**src/rtl/qxcom_cmd_rsp.sv**
```systemverilog
// rtl/qxcom_cmd_rsp.sv - XCOM four-phase command responder with show-ahead command FIFO
// Optional 2-flop request synchronizer enabled by defining QXCOM_RSP_SYNC_EN.
module qxcom_cmd_rsp #(
   parameter int DEPTH = 4
) (
   input  logic        clk_i,
   input  logic        rst_i,
   input  logic        loc_req_i,
   input  logic        net_req_i,
   input  logic [7:0]  req_op_i,
   input  logic [31:0] req_dt_i,
   output logic        ack_o,
   output logic        cmd_vld_o,
   input  logic        cmd_rdy_i,
   output logic        cmd_net_o,
   output logic [7:0]  cmd_op_o,
   output logic [31:0] cmd_dt_o,
   output logic        err_o,
   output logic [4:0]  fifo_cnt_do,
   output logic [3:0]  cmd_cnt_do
);
   localparam int AW = $clog2(DEPTH);

   typedef enum logic [1:0] {IDLE, WAIT, ACK} state_t;

   state_t      state_q, state_d;
   logic        loc_s, net_s, req_s;
   logic        push, pop, set_err;
   logic        full, empty;
   logic [AW:0] wr_ptr, rd_ptr, fill;
   logic [3:0]  cmd_cnt_q;
   logic        err_q;

   logic        mem_net [DEPTH];
   logic [7:0]  mem_op  [DEPTH];
   logic [31:0] mem_dt  [DEPTH];

`ifdef QXCOM_RSP_SYNC_EN
   (* ASYNC_REG = "TRUE" *) logic [1:0] loc_sync;
   (* ASYNC_REG = "TRUE" *) logic [1:0] net_sync;

   always_ff @(posedge clk_i) begin
      if (rst_i) begin
         loc_sync <= 2'b00;
         net_sync <= 2'b00;
      end else begin
         loc_sync <= {loc_sync[0], loc_req_i};
         net_sync <= {net_sync[0], net_req_i};
      end
   end

   assign loc_s = loc_sync[1];
   assign net_s = net_sync[1];
`else
   assign loc_s = loc_req_i;
   assign net_s = net_req_i;
`endif

   assign req_s = loc_s | net_s;

   // Full/empty come from the registered pointers, so a pop cannot make room for a same-cycle push.
   assign fill  = wr_ptr - rd_ptr;
   assign empty = (wr_ptr == rd_ptr);
   assign full  = (wr_ptr[AW] != rd_ptr[AW]) && (wr_ptr[AW-1:0] == rd_ptr[AW-1:0]);
   assign pop   = !empty && cmd_rdy_i;

   always_ff @(posedge clk_i) begin
      if (rst_i) begin
         state_q <= IDLE;
      end else begin
         state_q <= state_d;
      end
   end

   always_comb begin
      state_d = state_q;
      push    = 1'b0;
      set_err = 1'b0;
      case (state_q)
         IDLE: begin
            if (req_s) begin
               if (!full) begin
                  push    = 1'b1;
                  state_d = ACK;
               end else begin
                  state_d = WAIT;
               end
            end
         end
         WAIT: begin
            if (!req_s) begin
               set_err = 1'b1;
               state_d = IDLE;
            end else if (!full) begin
               push    = 1'b1;
               state_d = ACK;
            end
         end
         ACK: begin
            if (!req_s) begin
               state_d = IDLE;
            end
         end
         default: state_d = IDLE;
      endcase
      // Simultaneous local and network requests are a protocol violation; local wins.
      if (push && loc_s && net_s) begin
         set_err = 1'b1;
      end
   end

   always_ff @(posedge clk_i) begin
      if (push) begin
         mem_net[wr_ptr[AW-1:0]] <= net_s & ~loc_s;
         mem_op[wr_ptr[AW-1:0]]  <= req_op_i;
         mem_dt[wr_ptr[AW-1:0]]  <= req_dt_i;
      end
   end

   always_ff @(posedge clk_i) begin
      if (rst_i) begin
         wr_ptr    <= '0;
         rd_ptr    <= '0;
         cmd_cnt_q <= 4'd0;
         err_q     <= 1'b0;
      end else begin
         if (push) begin
            wr_ptr    <= wr_ptr + {{AW{1'b0}}, 1'b1};
            cmd_cnt_q <= cmd_cnt_q + 4'd1;
         end
         if (pop) begin
            rd_ptr <= rd_ptr + {{AW{1'b0}}, 1'b1};
         end
         if (set_err) begin
            err_q <= 1'b1;
         end
      end
   end

   assign ack_o       = (state_q == ACK);
   assign cmd_vld_o   = !empty;
   assign cmd_net_o   = empty ? 1'b0  : mem_net[rd_ptr[AW-1:0]];
   assign cmd_op_o    = empty ? 8'h00 : mem_op[rd_ptr[AW-1:0]];
   assign cmd_dt_o    = empty ? 32'h0 : mem_dt[rd_ptr[AW-1:0]];
   assign err_o       = err_q;
   assign fifo_cnt_do = 5'(fill);
   assign cmd_cnt_do  = cmd_cnt_q;

endmodule

```
**config.mk**
```make
export PLATFORM = asap7
export DESIGN_NAME = qxcom_cmd_rsp
export DESIGN_NICKNAME = d
export VERILOG_FILES = /design/src/rtl/qxcom_cmd_rsp.sv
export SDC_FILE = /design/constraint.sdc
export NUM_CORES = 1
export LEC_CHECK = 0
export BUFFER_PORTS_ARGS = -buffer_cell BUFx3_ASAP7_75t_R
export CAP_MARGIN = 20
export CORE_AREA = 2.5 2.5 20.3 20.5
export CORNER = TC
export DETAILED_ROUTE_END_ITERATION = 10
export DIE_AREA = 0 0 22.8 23
export MAX_ROUTING_LAYER = M5
export PLACE_DENSITY = 0.65
export SKIP_LAST_GASP = 1
export SYNTH_ARGS = -nofsm -noshare
export SYNTH_HDL_FRONTEND = slang
export SYNTH_SLANG_ARGS = --single-unit
```
**constraint.sdc**
```tcl
# times in ps, capacitances in fF
create_clock -name clk_i -period 490 [get_ports clk_i]
set_input_delay 24.5 -clock clk_i [delete_from_list [all_inputs] [get_ports clk_i]]
set_output_delay 24.5 -clock clk_i [all_outputs]
set_load 0.5 [all_outputs]
```
**asap7_excerpts/config.mk**
```make
# From asap7/config.mk (excerpt)
# The design's config.mk overrides what is set with ?=.
export DONT_USE_CELLS          = *x1p*_ASAP7* *xp*_ASAP7*
export DONT_USE_CELLS          += SDF* ICG*
export MIN_ROUTING_LAYER       ?= M2
export MIN_CLK_ROUTING_LAYER   ?= M4
export MAX_ROUTING_LAYER       ?= M7
```
**asap7_excerpts/tech.lef**
```lef
# From asap7/lef/asap7_tech_1x_201209.lef (excerpt)
LAYER M1
  TYPE ROUTING ;
  DIRECTION VERTICAL ;
  PITCH 0.036 ;
  WIDTH 0.018 ;
END M1
LAYER M2
  TYPE ROUTING ;
  DIRECTION HORIZONTAL ;
  WIDTH 0.018 ;
  PITCH 0.045 0.036 ;
END M2
LAYER M3
  TYPE ROUTING ;
  DIRECTION VERTICAL ;
  PITCH 0.036 ;
  WIDTH 0.018 ;
END M3
LAYER M4
  TYPE ROUTING ;
  DIRECTION HORIZONTAL ;
  PITCH 0.048 ;
  WIDTH 0.024 ;
END M4
LAYER M5
  TYPE ROUTING ;
  DIRECTION VERTICAL ;
  PITCH 0.048 ;
  WIDTH 0.024 ;
END M5
LAYER M6
  TYPE ROUTING ;
  DIRECTION HORIZONTAL ;
  PITCH 0.064 ;
  WIDTH 0.032 ;
END M6
LAYER M7
  TYPE ROUTING ;
  DIRECTION VERTICAL ;
  PITCH 0.064 ;
  WIDTH 0.032 ;
  TYPE ROUTING ;
  DIRECTION VERTICAL ;
END M7
# From asap7/lef/asap7sc7p5t_28_R_1x_220121a.lef (excerpt)
SITE asap7sc7p5t
  CLASS CORE ;
  SIZE 0.054 BY 0.270 ;
END asap7sc7p5t
```
**asap7_excerpts/setRC.tcl**
```tcl
# From asap7/setRC.tcl (excerpt)
# kohm/um and fF/um, for estimates until the routed wires are extracted.
set_layer_rc -layer M2 -resistance 4.62311E-02 -capacitance 1.84542E-01
set_layer_rc -layer M3 -resistance 3.63251E-02 -capacitance 1.53955E-01
set_layer_rc -layer M4 -resistance 2.03083E-02 -capacitance 1.89434E-01
set_layer_rc -layer M5 -resistance 1.93005E-02 -capacitance 1.71593E-01
set_layer_rc -layer M6 -resistance 1.18619E-02 -capacitance 1.76146E-01
set_layer_rc -layer M7 -resistance 1.25311E-02 -capacitance 1.47030E-01
set_wire_rc -signal -resistance 3.23151E-02 -capacitance 1.73323E-01
set_wire_rc -clock -resistance 5.13971E-02 -capacitance 1.44549E-01
```
**asap7_excerpts/cells.lib**
```liberty
/* Excerpt of the cell library that the flow read, with its values unchanged. Cells: for some kinds
   of gate, the type with the most instances after synthesis of the first run. It also covers part
   of the worst setup path after layout of the first run. Delay tables are given for some arcs of
   that path, cut to the rows and columns near its slews and loads. The other tables are samples,
   cut to their first index points. All files have the units and conditions of the first. Everything
   else is left out. */
/* asap7/lib/NLDM/asap7sc7p5t_INVBUF_RVT_TT_nldm_220122.lib.gz */
library (asap7sc7p5t_INVBUF_RVT_TT_nldm_211120) {
  delay_model : table_lookup;
  capacitive_load_unit (1,ff);
  leakage_power_unit : "1pW";
  time_unit : "1ps";
  voltage_unit : "1V";
  input_threshold_pct_fall : 50;
  input_threshold_pct_rise : 50;
  nom_temperature : 25;
  nom_voltage : 0.7;
  output_threshold_pct_fall : 50;
  output_threshold_pct_rise : 50;
  slew_lower_threshold_pct_fall : 10;
  slew_lower_threshold_pct_rise : 10;
  slew_upper_threshold_pct_fall : 90;
  slew_upper_threshold_pct_rise : 90;
  operating_conditions (PVT_0P7V_25C) {
    process : 1;
    temperature : 25;
    voltage : 0.7;
  }
  lu_table_template (delay_template_7x7_x1) {
    variable_1 : input_net_transition;
    variable_2 : total_output_net_capacitance;
  }
  cell (BUFx3_ASAP7_75t_R) {
    area : 0.08748;
    pin (Y) {
      direction : output;
      function : "A";
      timing () {
        related_pin : "A";
        timing_sense : positive_unate;
        timing_type : combinational;
        cell_fall (delay_template_7x7_x1) {
          index_1 ("5, 10, 20, 40");
          index_2 ("1.44, 2.88, 5.76");
          values ( \
            "16.6395, 18.8667, 22.6254", \
            "18.3329, 20.5664, 24.3236", \
            "22.0225, 24.2364, 27.9728", \
            "28.2286, 30.5576, 34.4179" \
          );
        }
      }
    }
    pin (A) {
      direction : input;
      capacitance : 0.62959;
    }
  }
  cell (BUFx6f_ASAP7_75t_R) {
    area : 0.1458;
    pin (Y) {
      direction : output;
      function : "A";
      timing () {
        related_pin : "A";
        timing_sense : positive_unate;
        timing_type : combinational;
        cell_fall (delay_template_7x7_x1) {
          index_1 ("80, 160");
          index_2 ("46.08, 92.16");
          values ( \
            "61.9839, 87.2891", \
            "74.2953, 99.6163" \
          );
        }
      }
    }
    pin (A) {
      direction : input;
      capacitance : 1.20287;
    }
  }
  cell (INVx1_ASAP7_75t_R) {
    area : 0.04374;
    leakage_power () {
      value : 51.1588;
    }
    pin (Y) {
      direction : output;
      function : "!A";
    }
    pin (A) {
      direction : input;
      capacitance : 0.619928;
    }
  }
}
/* asap7/lib/NLDM/asap7sc7p5t_OA_RVT_TT_nldm_211120.lib.gz */
library (asap7sc7p5t_OA_RVT_TT_nldm_211120) {
  lu_table_template (delay_template_7x7_x1) {
    variable_1 : input_net_transition;
    variable_2 : total_output_net_capacitance;
  }
  cell (OA211x2_ASAP7_75t_R) {
    area : 0.11664;
    pin (Y) {
      direction : output;
      function : "(A1 * B * C) + (A2 * B * C)";
      timing () {
        related_pin : "A2";
        timing_sense : positive_unate;
        timing_type : combinational;
        cell_fall (delay_template_7x7_x1) {
          index_1 ("80, 160");
          index_2 ("1.44, 2.88");
          values ( \
            "53.2941, 57.3994", \
            "68.507, 72.948" \
          );
        }
      }
    }
    pin (A1) {
      direction : input;
      capacitance : 0.488092;
    }
    pin (A2) {
      direction : input;
      capacitance : 0.516908;
    }
    pin (B) {
      direction : input;
      capacitance : 0.393812;
    }
    pin (C) {
      direction : input;
      capacitance : 0.404454;
    }
  }
  cell (OA21x2_ASAP7_75t_R) {
    area : 0.10206;
    pin (Y) {
      direction : output;
      function : "(A1 * B) + (A2 * B)";
      timing () {
        related_pin : "A2";
        timing_sense : positive_unate;
        timing_type : combinational;
        cell_fall (delay_template_7x7_x1) {
          index_1 ("10, 20, 40");
          index_2 ("1.44, 2.88");
          values ( \
            "25.1128, 28.5773", \
            "28.2634, 31.7266", \
            "34.282, 37.7652" \
          );
        }
      }
    }
    pin (A1) {
      direction : input;
      capacitance : 0.554684;
    }
    pin (A2) {
      direction : input;
      capacitance : 0.584891;
    }
    pin (B) {
      direction : input;
      capacitance : 0.572654;
    }
  }
}
/* asap7/lib/NLDM/asap7sc7p5t_SEQ_RVT_TT_nldm_220123.lib */
library (asap7sc7p5t_SEQ_RVT_TT_nldm_220123) {
  lu_table_template (delay_template_7x7) {
    variable_1 : input_net_transition;
    variable_2 : total_output_net_capacitance;
  }
  power_lut_template (passive_power_template_7x1) {
    variable_1 : input_transition_time;
  }
  cell (DFFHQNx1_ASAP7_75t_R) {
    area : 0.2916;
    leakage_power () {
      value : 229.737;
    }
    pin (QN) {
      direction : output;
      function : "IQN";
    }
    pin (CLK) {
      direction : input;
      capacitance : 0.474736;
      internal_power () {
        when : "(!D * !QN)";
        fall_power (passive_power_template_7x1) {
          index_1 ("5, 10");
          values ( \
            "0.573837, 0.570405" \
          );
        }
      }
    }
    pin (D) {
      direction : input;
      capacitance : 0.558822;
    }
    ff (IQN,IQNN) {
      clocked_on : "CLK";
      next_state : "!D";
    }
  }
  cell (DFFHQNx3_ASAP7_75t_R) {
    area : 0.32076;
    pin (QN) {
      direction : output;
      function : "IQN";
      timing () {
        related_pin : "CLK";
        timing_sense : non_unate;
        timing_type : rising_edge;
        cell_fall (delay_template_7x7) {
          index_1 ("10, 20");
          index_2 ("23.04, 46.08");
          values ( \
            "109.699, 138.738", \
            "113.024, 142.064" \
          );
        }
      }
    }
    pin (CLK) {
      direction : input;
      capacitance : 0.475262;
    }
    pin (D) {
      direction : input;
      capacitance : 0.55868;
    }
    ff (IQN,IQNN) {
      clocked_on : "CLK";
      next_state : "!D";
    }
  }
}
/* asap7/lib/NLDM/asap7sc7p5t_SIMPLE_RVT_TT_nldm_211120.lib.gz */
library (asap7sc7p5t_SIMPLE_RVT_TT_nldm_211120) {
  cell (AND4x1_ASAP7_75t_R) {
    area : 0.10206;
    leakage_power () {
      value : 92.1278;
    }
    pin (Y) {
      direction : output;
      function : "(A * B * C * D)";
    }
    pin (A) {
      direction : input;
      capacitance : 0.59462;
    }
    pin (B) {
      direction : input;
      capacitance : 0.552521;
    }
    pin (C) {
      direction : input;
      capacitance : 0.549304;
    }
    pin (D) {
      direction : input;
      capacitance : 0.567779;
    }
  }
}
```
**Use of the excerpt's cells after synthesis of the first run**

Cells by type:

| cell type | number | total area (um2) |
|---|---|---|
| DFFHQNx1 | 179 | 52.196 |
| INVx1 | 176 | 7.698 |
| AND4x1 | 124 | 12.655 |
| OA21x2 | 85 | 8.675 |
| OA211x2 | 82 | 9.564 |
| BUFx3 | 9 | 0.787 |
| BUFx6f | 2 | 0.292 |
| types not in the excerpt (23) | 394 | 36.188 |
| all cells | 1051 | 128.056 |

**Slew, load and delay along the final worst setup path of the first run**

Loads are pin plus wire capacitance. Wire resistance can move a delay away from a plain table lookup.

- Path kind: reg2out
- Clock arrival at the launching flip-flop: 83.9 ps

Arcs:

| cell type | timing arc | edges | input wire delay (ps) | input transition (ps) | fanout | load (fF) | arc delay (ps) |
|---|---|---|---|---|---|---|---|
| DFFHQNx3 | CLK to QN | rise to fall | 0.0 | 16.4 | 32 | 31.04 | 114.1 |
| BUFx6f | A to Y | fall to fall | 6.0 | 110.8 | 60 | 53.61 | 61.0 |
| OA211x2 | A2 to Y | fall to fall | 18.9 | 95.3 | 1 | 0.76 | 54.2 |
| OA21x2 | A2 to Y | fall to fall | 0.1 | 14.4 | 1 | 1.34 | 26.2 |
| BUFx3 | A to Y | fall to fall | 0.3 | 11.3 | 1 | 0.94 | 18.0 |

- Arrival: 382.9 ps
- Data required time: 465.5 ps
- Path slack: 82.6 ps

==> run_summary.xml, run 1 <==
<?xml version="1.0" encoding="UTF-8"?>
<metrics>
  <group name="detailed_routing">
    <metric name="remaining_drcs" unit="">0</metric>
    <metric name="route.detailed.vias_per_inst" unit="">7.28</metric>
    <metric name="route.vias.total" unit="">9845</metric>
    <metric name="dr.pass1.iters" unit="">4</metric>
    <metric name="route.antenna.remaining_nets" unit="">0</metric>
    <metric name="wl" unit="µm">3090</metric>
    <metric name="first_iter_violations" unit="">174</metric>
    <metric name="detail_route.wl_per_cell" unit="µm">2.28</metric>
  </group>
  <group name="layout">
    <metric name="final_layout_size_suffix_gt1_share" unit="%">42.1</metric>
    <metric name="multi_input_area" unit="µm²">60.1</metric>
    <metric name="area_growth_syn_to_layout" unit="%">17.4</metric>
    <metric name="final_cell_mix" unit="">DFFHQNx1, INVx1, BUFx2</metric>
    <metric name="final-seq-area" unit="µm²">52.3</metric>
    <metric name="final.fill_count" unit="">1671</metric>
    <metric name="final_nets" unit="">1255</metric>
    <metric name="final_common_cell" unit="">DFFHQNx1</metric>
    <metric name="num_antenna_cells" unit="">0</metric>
  </group>
  <group name="global_route">
    <metric name="global_route.overflow_total" unit="">0</metric>
    <metric name="grt_first_pass_wirelength" unit="µm">4730</metric>
    <metric name="grt_start_max_net_pins" unit="">128</metric>
    <metric name="vias_in_the_first_global_route" unit="">8794</metric>
    <metric name="groute.usage.overall" unit="%">9.01</metric>
  </group>
  <group name="clocking">
    <metric name="resized_cells_post_cts" unit="">0</metric>
    <metric name="cts_tree" unit="">done</metric>
    <metric name="tritoncts.num_buffers" unit="">17</metric>
    <metric name="cts_buffer_depth" unit="">2</metric>
    <metric name="clkSlewWorstSetupHoldPaths" unit="ps">17</metric>
    <metric name="clock_latency_on_the_worst_skew_pair" unit="ps">85</metric>
    <metric name="clock_sinks" unit="">179</metric>
    <metric name="htree_num_levels" unit="">4</metric>
    <metric name="post_cts.repair.setup_buffers" unit="">0</metric>
    <metric name="postCtsHoldBufs" unit="">121</metric>
    <metric name="clock_tree.root_cell" unit="">BUFx4</metric>
  </group>
  <group name="logic_synthesis">
    <metric name="synth.yosys.warnings" unit="">1</metric>
    <metric name="synth.lib_cells_used.distinct" unit="">30</metric>
    <metric name="flip_flop_and_latch_count_after_synthesis" unit="">179</metric>
    <metric name="syn_avg_cell_area" unit="µm²">0.122</metric>
    <metric name="yosysSeqAreaShare" unit="%">40.8</metric>
    <metric name="netlist_area" unit="µm²">128</metric>
    <metric name="syn-instance-count" unit="">1051</metric>
    <metric name="synth_flop_cell" unit="">DFFHQNx1</metric>
    <metric name="asyncSetResetFlopFracSynth" unit="%">0</metric>
  </group>
  <group name="pwr">
    <metric name="netSwitchingFraction" unit="%">29.3</metric>
    <metric name="p_clk_share" unit="%">20.9</metric>
    <metric name="power.static_leakage" unit="nW">133</metric>
    <metric name="switching_power" unit="mW">0.608</metric>
    <metric name="powerDensity" unit="nW/µm²">13800</metric>
    <metric name="p_int" unit="mW">1.47</metric>
    <metric name="vdd_drop_max" unit="mV">3.65</metric>
    <metric name="seq_power_share" unit="%">42.0</metric>
    <metric name="power.share.combinational" unit="%">37.1</metric>
  </group>
  <group name="timing">
    <metric name="transition_time_at_the_pin_with_the_least_slew_margin" unit="ps">186</metric>
    <metric name="max_freq" unit="MHz">2450</metric>
    <metric name="hold_slack" unit="ps">4.28</metric>
    <metric name="unrepaired_setup_endpoints_after_global_routing" unit="">no</metric>
    <metric name="hold_viol_final" unit="">0</metric>
    <metric name="finalSetupTns" unit="ps">0</metric>
    <metric name="min_period" unit="ps">407</metric>
    <metric name="timing.clock.skew" unit="ps">5.60</metric>
    <metric name="finalSetupViolCount" unit="">0</metric>
    <metric name="max-slew-margin-rel" unit="%">41.9</metric>
    <metric name="layout_worst_path_cycle_share" unit="%">83.1</metric>
    <metric name="report.final.slew_viol_count" unit="">0</metric>
  </group>
  <group name="critical_path">
    <metric name="timing.critical_path.fanout_max" unit="">60</metric>
    <metric name="worstSetupPathType" unit="">reg -&gt; out</metric>
    <metric name="crit_arrival" unit="ps">383</metric>
    <metric name="worst-r2r-setup-slack" unit="ps">162</metric>
    <metric name="critPathCaptureType" unit="">primary output</metric>
    <metric name="r2r.worst_path.cells" unit="">8</metric>
    <metric name="critical_path.startpoint_type" unit="">flip-flop</metric>
    <metric name="worstPathRequired" unit="ps">466</metric>
  </group>
  <group name="place">
    <metric name="gp_congestion" unit="">0.573</metric>
    <metric name="dp.final_hpwl" unit="µm">1820</metric>
    <metric name="placement.io_buffers" unit="">95</metric>
  </group>
  <group name="floorplanning">
    <metric name="design.portCount" unit="">98</metric>
    <metric name="num_rows" unit="">65</metric>
    <metric name="die_outline_area" unit="µm²">524</metric>
    <metric name="floorplan.initialDensity" unit="%">41.2</metric>
    <metric name="die_extent_in_y" unit="µm">23</metric>
    <metric name="core_area" unit="µm²">311</metric>
    <metric name="fp.dieW" unit="µm">22.8</metric>
  </group>
  <group name="status">
    <metric name="outcome" unit="">finished clean</metric>
  </group>
  <group name="job">
    <metric name="max_cap_viols" unit="">0</metric>
  </group>
  <group name="worst_hold_path">
    <metric name="worst_hold_path.num_cells" unit="">4</metric>
    <metric name="min_delay_path_class" unit="">in -&gt; reg</metric>
  </group>
</metrics>
[state kept, by name, indices dropped and copies added (netlist names), named ones only]
| name | cells |
|---|---|
| mem_dt | 128 |
| state_q | 2 |
| mem_op | 32 |
| cmd_cnt_do | 4 |
| err_o | 1 |
| rd_ptr | 3 |
| wr_ptr | 3 |
| mem_net | 4 |
[critical path, cell delays in order (launching register included)]
cell and delay [ps]:
DFFHQNx3 114, BUFx6f 61, OA211x2 54, OA21x2 26, BUFx3 18
[power groups by stage]
stage / sequential (mW) / clock, mW / combinational, mW
global route: 0.881 / 0.450 / 0.815
finish: 0.871 / 0.435 / 0.770
CTS: 0.872 / 0.438 / 0.775
detailed placement: 0.889 / 0 / 0.752
floorplan: 0.878 / 0 / 0.618
global placement: 0.888 / 0 / 0.749
[synthesized netlist by cell type, types with 7 or more instances]
| master | n | area, µm² |
|---|---|---|
| AND4x1 | 124 | 12.7 |
| AO21x1 | 73 | 6.39 |
| AO21x2 | 50 | 5.10 |
| AOI21x1 | 7 | 0.816 |
| BUFx2 | 94 | 6.85 |
| BUFx3 | 9 | 0.787 |
| DFFHQNx1 | 179 | 52.2 |
| INVx1 | 176 | 7.70 |
| NAND2x1 | 86 | 7.52 |
| OA211x2 | 82 | 9.56 |
| OA21x2 | 85 | 8.68 |
| OR4x1 | 42 | 4.29 |
[cells by family (layout without fill, tap and decap cells)]
| family | Yosys count | in the layout | share of synthesized area, % |
|---|---|---|---|
| adders and majority gates | 1 | 1 | 0.159 |
| AOI/OAI and AO/OA | 306 | 306 | 25.0 |
| xor gates and xnor gates | 8 | 8 | 1.01 |
| buffers and inverters | 282 | 452 | 12.3 |
| DFF | 179 | 179 | 40.8 |
| and+or+nand+nor | 274 | 274 | 20.8 |
| other | 1 | 2 | 0.0342 |
[stage by stage]
| step | area (µm²) | power [mW] | util, % | worst slack (ps) | std cells |
|---|---|---|---|---|---|
| 6_report | 150 | 2.08 | 48.4 | 82.6 | 1352 |
| 5_1_grt | 150 | 2.15 | 48.4 | 69.0 | 1352 |
| 4_1_cts | 150 | 2.09 | 48.3 | 85.9 | 1349 |
| 3_5_place_dp | 135 | 1.64 | 43.4 | 159 | 1196 |
| 3_3_place_gp | 135 | 1.64 | 43.4 | 161 | 1196 |
| 2_1_floorplan | 128 | 1.50 | - | 228 | 1052 |
[cell type report]
class / instances / share of cell area (%)
multi-input cells: 589 / 40.0
tie cells: 2 / 0.0582
inverters: 177 / 5.19
repair buffers: 243 / 13.1
clock inverters: 6 / 0.369
clock buffers: 26 / 3.98
well taps: 130 / 2.52
flip-flops and latches: 179 / 34.8
[worst paths after layout]
path | end | from
hold reg to reg | mem_net[3] | mem_net[3]
setup reg to reg | err_o | wr_ptr[0]
hold / removal | mem_dt[3][9] | req_dt_i[9]
setup / recovery | cmd_dt_o[27] | flip-flop
[layer usage]
metal  GRT usage (%)  routed length, µm  vias to the layer above
M5              1.97                 92                        0
M2              16.5               1280                     5297
M1                 -                  -                     3939
M6                 -                  0                        0
M7                 -                  0                        -
M4              2.09                298                       71
M3              13.1               1420                      538
Note: power is estimated with default switching activity, not from simulation.
==> run 2, diff against run 1 <==
Settings changed: ABC_AREA set to 1, CORE_AREA 2.5 2.5 20.3 20.5 to 2.5 2.5 21.2 21.4, DIE_AREA 0 0 22.8 23 to 0 0 23.7 23.9.
Clock period 490 ps to 410 ps, I/O delays scaled along.
==> run 2 against run 1 <==
Non-clock buffer count grew 57. Design area grew 12%. Setup slack lost 63 ps. Combinational power grew 32%. Register-to-register slack lost 120 ps. Sequential power grew 17%. Flip-flop and latch count is the same. Synthesized cell count grew 4.3%. Critical endpoint is now cmd_dt_o[31]. Largest power group unchanged.
==> run_summary.xml, run 2 <==
<?xml version="1.0" encoding="UTF-8"?>
<metrics>
  <group name="place">
    <metric name="placement.io_buffers" unit="">95</metric>
    <metric name="pre_cts_ws" unit="ps">68.3</metric>
    <metric name="dp.final_hpwl" unit="µm">1990</metric>
    <metric name="gp_congestion" unit="">0.561</metric>
  </group>
  <group name="timing">
    <metric name="report.final.slew_viol_count" unit="">0</metric>
    <metric name="max-slew-margin-rel" unit="%">33.2</metric>
    <metric name="hold_viol_final" unit="">0</metric>
    <metric name="unrepaired_setup_endpoints_after_global_routing" unit="">no</metric>
    <metric name="transition_time_at_the_pin_with_the_least_slew_margin" unit="ps">214</metric>
    <metric name="layout_worst_path_cycle_share" unit="%">95.3</metric>
    <metric name="max_freq" unit="MHz">2560</metric>
    <metric name="timing.final.ws_setup" unit="ps">19.2</metric>
    <metric name="finalSetupTns" unit="ps">0</metric>
    <metric name="min_period" unit="ps">391</metric>
    <metric name="timing.clock.skew" unit="ps">6.63</metric>
    <metric name="finalSetupViolCount" unit="">0</metric>
  </group>
  <group name="critical_path">
    <metric name="cp_cell_sequence" unit="">INVx4 &gt; BUFx10 &gt; OA21x2 &gt; OA21x2 &gt; OA21x2 &gt; BUFx3</metric>
    <metric name="rr_endpoint" unit="">mem_dt[0][5]</metric>
    <metric name="critPathCaptureType" unit="">primary output</metric>
    <metric name="worstPathRequired" unit="ps">390</metric>
    <metric name="r2r.worst_path.cells" unit="">8</metric>
    <metric name="path_common_cell" unit="">OA21x2</metric>
    <metric name="timing.critical_path.slowest_cell_delay" unit="ps">78</metric>
    <metric name="timing.rr.start" unit="">rd_ptr[1]</metric>
    <metric name="worst-r2r-setup-slack" unit="ps">45</metric>
    <metric name="timing.critical_path.fanout_max" unit="">56</metric>
    <metric name="critPathSlowestCell" unit="">DFFHQNx3</metric>
    <metric name="crit_arrival" unit="ps">370</metric>
    <metric name="critical_path.startpoint_type" unit="">flip-flop</metric>
    <metric name="worstSetupPathType" unit="">reg -&gt; out</metric>
  </group>
  <group name="logic_synthesis">
    <metric name="asyncSetResetFlopFracSynth" unit="%">0</metric>
    <metric name="synth.largest_area_cell" unit="">DFFHQNx1</metric>
    <metric name="synth_flop_cell" unit="">DFFHQNx1</metric>
    <metric name="synth.most_common_cell" unit="">DFFHQNx1</metric>
    <metric name="synth.yosys.warnings" unit="">1</metric>
    <metric name="yosysSeqAreaShare" unit="%">36.9</metric>
    <metric name="netlist_top_cells_area" unit="">DFFHQNx1, OAI21x1, NAND3x1</metric>
    <metric name="netlist.area_leader.share" unit="%">36.9</metric>
    <metric name="syn_avg_cell_area" unit="µm²">0.129</metric>
    <metric name="flip_flop_and_latch_count_after_synthesis" unit="">179</metric>
    <metric name="synth.lib_cells_used.distinct" unit="">23</metric>
    <metric name="synth_common_cells" unit="">DFFHQNx1, OAI21x1, INVx1, OA21x2, AO21x1</metric>
    <metric name="syn-instance-count" unit="">1096</metric>
    <metric name="netlist_area" unit="µm²">141</metric>
  </group>
  <group name="global_route">
    <metric name="groute.usage.overall" unit="%">8.93</metric>
    <metric name="vias_in_the_first_global_route" unit="">9699</metric>
    <metric name="grt_start_max_net_pins" unit="">83</metric>
    <metric name="global_route.overflow_total" unit="">0</metric>
    <metric name="grt_first_pass_wirelength" unit="µm">5010</metric>
  </group>
  <group name="worst_hold_path">
    <metric name="timing.hold.worst.start" unit="">cmd_rdy_i</metric>
    <metric name="min_delay_path_class" unit="">in -&gt; reg</metric>
    <metric name="worst_hold_path.num_cells" unit="">6</metric>
  </group>
  <group name="clocking">
    <metric name="cts_tree" unit="">done</metric>
    <metric name="clock_sinks" unit="">179</metric>
    <metric name="clock_latency_on_the_worst_skew_pair" unit="ps">87</metric>
    <metric name="cts_buffer_depth" unit="">2</metric>
    <metric name="post_cts.repair.setup_buffers" unit="">0</metric>
    <metric name="clock_tree.root_cell" unit="">BUFx4</metric>
    <metric name="clkSlewWorstSetupHoldPaths" unit="ps">20</metric>
    <metric name="htree_num_levels" unit="">4</metric>
    <metric name="tritoncts.num_buffers" unit="">17</metric>
  </group>
  <group name="layout">
    <metric name="flip_flop_count_of_the_largest_register_after_layout" unit="">128</metric>
    <metric name="final_layout_size_suffix_gt1_share" unit="%">36.4</metric>
    <metric name="final_cell_mix" unit="">BUFx2, DFFHQNx1, OAI21x1</metric>
    <metric name="num_antenna_cells" unit="">0</metric>
    <metric name="final_nets" unit="">1366</metric>
    <metric name="final_common_cell" unit="">BUFx2</metric>
    <metric name="area_growth_syn_to_layout" unit="%">19.1</metric>
  </group>
  <group name="detailed_routing">
    <metric name="first_iter_violations" unit="">122</metric>
    <metric name="dr.pass1.iters" unit="">4</metric>
    <metric name="detail_route.wl_per_cell" unit="µm">2.17</metric>
    <metric name="route.vias.total" unit="">10163</metric>
    <metric name="remaining_drcs" unit="">0</metric>
    <metric name="route.detailed.vias_per_inst" unit="">6.91</metric>
    <metric name="route.antenna.remaining_nets" unit="">0</metric>
    <metric name="wl" unit="µm">3200</metric>
  </group>
  <group name="floorplanning">
    <metric name="core_area" unit="µm²">347</metric>
    <metric name="design.portCount" unit="">98</metric>
    <metric name="die_extent_in_y" unit="µm">23.9</metric>
    <metric name="floorplan.initialDensity" unit="%">40.7</metric>
    <metric name="fp.dieW" unit="µm">23.7</metric>
    <metric name="num_rows" unit="">69</metric>
    <metric name="die_outline_area" unit="µm²">566</metric>
  </group>
  <group name="pwr">
    <metric name="power.static_leakage" unit="nW">141</metric>
    <metric name="powerDensity" unit="nW/µm²">15000</metric>
    <metric name="vdd_drop_max" unit="mV">4.25</metric>
  </group>
  <group name="job">
    <metric name="max_cap_viols" unit="">0</metric>
  </group>
  <group name="status">
    <metric name="outcome" unit="">finished clean</metric>
  </group>
</metrics>
[run 2: changes by cell type after synthesis, moves of 12 or more]
cell / change
OAI21x1: +162
AND4x1: -122
NAND3x1: +83
OA211x2: -82
AO21x1: +54
AO21x2: -50
OA21x2: +43
AOI21x1: +42
OR4x1: -42
INVx1: -38
BUFx2: -29
NOR2x1: +12
[run 2: cell type report]
| type | instances | area [µm²] |
|---|---|---|
| fillers | 1772 | 179 |
| well taps | 138 | 4.02 |
| repair buffers | 300 | 24.6 |
| flip-flops and latches | 179 | 52.3 |
| clock buffers | 22 | 4.91 |
| multi-input cells | 682 | 75.1 |
| tie cells | 2 | 0.0875 |
| clock inverters | 10 | 1.20 |
| inverters | 138 | 6.12 |
[run 2: logic make-up after synthesis]
family / after synthesis / share of synthesized area, %
simple gates: 201 / 17.0
xor+xnor: 10 / 1.13
flops: 179 / 36.9
compound gates: 470 / 34.8
buf+inv: 234 / 9.89
other cells: 1 / 0.0309
fa+ha+maj: 1 / 0.144
[run 2: worst max path at each step]
stage,endpoint,depth (start not counted)
6_report,cmd_dt_o[31],6
5_1_grt,fifo_cnt_do[2],5
4_1_cts,fifo_cnt_do[2],5
3_5_place_dp,mem_dt[3][16],6
3_3_place_gp,mem_dt[3][16],6
2_1_floorplan,mem_dt[1][22],7
[run 2: timing repair]
action	in CTS	in global routing
hold endpoints to repair	179	0
gates resized for setup	2	1
hold buffers	178	0
endpoints found under the setup margin	2	2
cloned	0	0
[run 2: routing by layer]
layer	track usage, %	vias to the layer above	wire (µm)
M1	-	4067	-
M2	15.6	5606	1290
M3	13.8	424	1540
M4	2.27	66	279
M5	1.57	0	88
M6	-	0	0
M7	-	-	0
[run 2: metrics by stage]
step	utilization, %	power (mW)	area [µm²]	instances	hold WS [ps]
2_1_floorplan	-	1.86	141	1097	29.8
3_3_place_gp	43.0	2.03	149	1261	41.0
4_1_cts	48.5	2.53	168	1471	8.23
6_report	48.5	2.52	168	1471	11.1
5_1_grt	48.5	2.61	168	1471	7.51
3_5_place_dp	43.0	2.04	149	1261	41.7
[run 2: power breakdown]
part,switching (mW),total [mW],internal [mW]
Clock,0.212,0.478,0.266
Combinational,0.511,1.02,0.507
Sequential,0.109,1.02,0.914
Total,0.832,2.52,1.69
[run 2: critical path, delay by kind of cell, from the launching register on]
| kind | cells | cell delay, ps |
|---|---|---|
| AOI/OAI and AO/OA | 3 | 81 |
| buffers and inverters | 3 | 101 |
| DFF | 1 | 78 |
==> run 3, diff against run 2 <==
Settings changed: PLACE_DENSITY 0.65 to unset, PLACE_DENSITY_LB_ADDON set to 0.25, SLEW_MARGIN set to 5.
==> run 3 against run 2 <==
Sequential power about the same. Design area is essentially flat. Final cell count barely moved. Die area stayed put. Clock skew rose by 0.090 ps. Worst hold slack better by 0.93 ps. Power is 0.12% lower. Flip-flop and latch count is the same. Critical endpoint is now cmd_dt_o[28]. Largest cell class unchanged.
==> run_summary.xml, run 3 (same netlist as run 2, synthesis figures left out) <==
<?xml version="1.0" encoding="UTF-8"?>
<metrics>
  <group name="timing">
    <metric name="hold_viol_final" unit="">0</metric>
    <metric name="transition_time_at_the_pin_with_the_least_slew_margin" unit="ps">209</metric>
    <metric name="min_period" unit="ps">382</metric>
    <metric name="layout_worst_path_cycle_share" unit="%">93.2</metric>
    <metric name="hold_slack" unit="ps">12.0</metric>
    <metric name="max_freq" unit="MHz">2620</metric>
    <metric name="finalSetupTns" unit="ps">0</metric>
    <metric name="timing.final.ws_setup" unit="ps">27.7</metric>
    <metric name="max-slew-margin-rel" unit="%">34.7</metric>
    <metric name="timing.clock.skew" unit="ps">6.72</metric>
    <metric name="finalSetupViolCount" unit="">0</metric>
    <metric name="unrepaired_setup_endpoints_after_global_routing" unit="">no</metric>
    <metric name="report.final.slew_viol_count" unit="">0</metric>
  </group>
  <group name="detailed_routing">
    <metric name="first_iter_violations" unit="">127</metric>
    <metric name="dr.pass1.iters" unit="">4</metric>
    <metric name="wirelength_m2" unit="µm">1350</metric>
    <metric name="route.detailed.vias_per_inst" unit="">6.87</metric>
    <metric name="wl" unit="µm">3200</metric>
    <metric name="detail_route.wl_per_cell" unit="µm">2.18</metric>
    <metric name="remaining_drcs" unit="">0</metric>
    <metric name="route.vias.total" unit="">10099</metric>
    <metric name="route.antenna.remaining_nets" unit="">0</metric>
    <metric name="m4_wire_length" unit="µm">241</metric>
    <metric name="route.m3.wl" unit="µm">1510</metric>
  </group>
  <group name="critical_path">
    <metric name="cpLargestDelayFamily" unit="">buffers and inverters</metric>
    <metric name="timing.rr.start" unit="">rd_ptr[0]</metric>
    <metric name="r2r.worst_path.cells" unit="">6</metric>
    <metric name="path_common_cell" unit="">OA21x2</metric>
    <metric name="critical_path.startpoint_type" unit="">flip-flop</metric>
    <metric name="worstPathRequired" unit="ps">390</metric>
    <metric name="timing.critical_path.fanout_max" unit="">42</metric>
    <metric name="worstSetupPathType" unit="">reg -&gt; out</metric>
    <metric name="timing.critical_path.buf_inv" unit="">3</metric>
    <metric name="critPathCaptureType" unit="">primary output</metric>
    <metric name="rr_endpoint" unit="">mem_op[3][3]</metric>
    <metric name="cp_cell_sequence" unit="">INVx3 &gt; BUFx6f &gt; OA21x2 &gt; OA21x2 &gt; OA21x2 &gt; BUFx3</metric>
    <metric name="crit_arrival" unit="ps">362</metric>
    <metric name="critPathSlowestCell" unit="">DFFHQNx3</metric>
    <metric name="worst-r2r-setup-slack" unit="ps">67</metric>
    <metric name="timing.critical_path.slowest_cell_delay" unit="ps">76</metric>
  </group>
  <group name="worst_hold_path">
    <metric name="hold_path_end" unit="">err_o</metric>
    <metric name="min_delay_path_class" unit="">in -&gt; reg</metric>
    <metric name="timing.hold.worst.start" unit="">net_req_i</metric>
    <metric name="worst_hold_path.num_cells" unit="">7</metric>
  </group>
  <group name="global_route">
    <metric name="global_route.overflow_total" unit="">0</metric>
    <metric name="vias_in_the_first_global_route" unit="">9431</metric>
    <metric name="grt_first_pass_wirelength" unit="µm">5000</metric>
    <metric name="groute.usage.overall" unit="%">8.91</metric>
    <metric name="grt_start_max_net_pins" unit="">83</metric>
  </group>
  <group name="layout">
    <metric name="final_cell_mix" unit="">BUFx2, DFFHQNx1, OAI21x1</metric>
    <metric name="final.fill_count" unit="">1854</metric>
    <metric name="final-seq-area" unit="µm²">52.3</metric>
    <metric name="final_nets" unit="">1365</metric>
    <metric name="area_growth_syn_to_layout" unit="%">19.0</metric>
    <metric name="post_layout_nonfiller_instances" unit="">1470</metric>
    <metric name="final_layout_size_suffix_gt1_share" unit="%">36.3</metric>
    <metric name="flip_flop_count_of_the_largest_register_after_layout" unit="">128</metric>
    <metric name="final_common_cell" unit="">BUFx2</metric>
    <metric name="num_antenna_cells" unit="">0</metric>
    <metric name="multi_input_area" unit="µm²">75.1</metric>
  </group>
  <group name="floorplanning">
    <metric name="design.portCount" unit="">98</metric>
    <metric name="num_rows" unit="">69</metric>
    <metric name="core_area" unit="µm²">347</metric>
    <metric name="fp.dieW" unit="µm">23.7</metric>
    <metric name="die_outline_area" unit="µm²">566</metric>
    <metric name="die_extent_in_y" unit="µm">23.9</metric>
    <metric name="floorplan.initialDensity" unit="%">40.7</metric>
  </group>
  <group name="clocking">
    <metric name="cts_buffer_depth" unit="">2</metric>
    <metric name="clkSlewWorstSetupHoldPaths" unit="ps">20</metric>
    <metric name="htree_num_levels" unit="">4</metric>
    <metric name="tritoncts.num_buffers" unit="">17</metric>
    <metric name="cts_tree" unit="">done</metric>
    <metric name="clock_latency_on_the_worst_skew_pair" unit="ps">88</metric>
    <metric name="resized_cells_post_cts" unit="">0</metric>
    <metric name="clock_tree.root_cell" unit="">BUFx4</metric>
    <metric name="clock_sinks" unit="">179</metric>
  </group>
  <group name="status">
    <metric name="outcome" unit="">finished clean</metric>
  </group>
  <group name="place">
    <metric name="placement.io_buffers" unit="">95</metric>
    <metric name="dp.final_hpwl" unit="µm">1950</metric>
    <metric name="post-place-cells" unit="">1260</metric>
    <metric name="gp_congestion" unit="">0.568</metric>
    <metric name="pre_cts_ws" unit="ps">82.6</metric>
  </group>
  <group name="job">
    <metric name="max_cap_viols" unit="">0</metric>
  </group>
  <group name="pwr">
    <metric name="powerDensity" unit="nW/µm²">15000</metric>
    <metric name="totalPowerFinal" unit="mW">2.52</metric>
    <metric name="power.static_leakage" unit="nW">140</metric>
    <metric name="vdd_drop_max" unit="mV">5.21</metric>
  </group>
</metrics>
[run 3: cell types whose count changed in the layout (fill, tap and decap cells not counted), moves of 2 or more]
cell | before | now
BUFx3 | 108 | 111
BUFx6f | 11 | 9
CKINVDCx5p33 | 0 | 2
INVx3 | 4 | 2
INVx5 | 2 | 4
[run 3: repair_timing]
item | in CTS | in global routing
hold endpoints to repair | 179 | 0
hold buffers | 178 | 0
setup buffers | 0 | 0
[run 3: stage by stage]
stage          utilization (%)  cell area [µm²]
2_1_floorplan                -              141
3_3_place_gp              42.9              149
3_5_place_dp              42.9              149
4_1_cts                   48.5              168
5_1_grt                   48.5              168
6_report                  48.5              168
[run 3: layout make-up]
type	instances	share of cell area [%]
multi-input combinational	682	44.7
tie	2	0.0520
timing repair buffer	299	14.4
clock inverter	9	0.806
sequential	179	31.1
clock buffer	23	2.97
inverter	138	3.63
tap	138	2.39
[run 3: worst max path at each step]
stage / from / end / cells past startpoint
5_1_grt: rd_ptr[1] / cmd_dt_o[6] / 6
3_3_place_gp: rd_ptr[1] / mem_dt[3][31] / 6
6_report: flip-flop / cmd_dt_o[28] / 6
3_5_place_dp: rd_ptr[0] / mem_dt[1][24] / 7
4_1_cts: rd_ptr[1] / cmd_dt_o[30] / 6
2_1_floorplan: rd_ptr[1] / mem_dt[1][22] / 7
[run 3: metal layers]
metal	global-route usage [%]	part of all wire, %	vias up
M7	-	0	-
M6	-	0	0
M5	1.66	3.0	0
M4	2.09	7.5	77
M3	13.4	47	387
M2	16.1	42	5570
M1	-	-	4065
[run 3: worst reg2reg max path, stage delays in order, from the launching register on]
cell      delay (ps)
DFFHQNx1          78
XOR2x2            50
NOR2x2            17
AOI21x1           52
BUFx3             70
AO21x1            55
OAI21x1           12
[run 3: power breakdown]
group | internal (mW) | total (mW) | switching [mW]
sequential | 0.914 | 1.02 | 0.106
combinational | 0.506 | 1.01 | 0.508
clock | 0.268 | 0.482 | 0.214
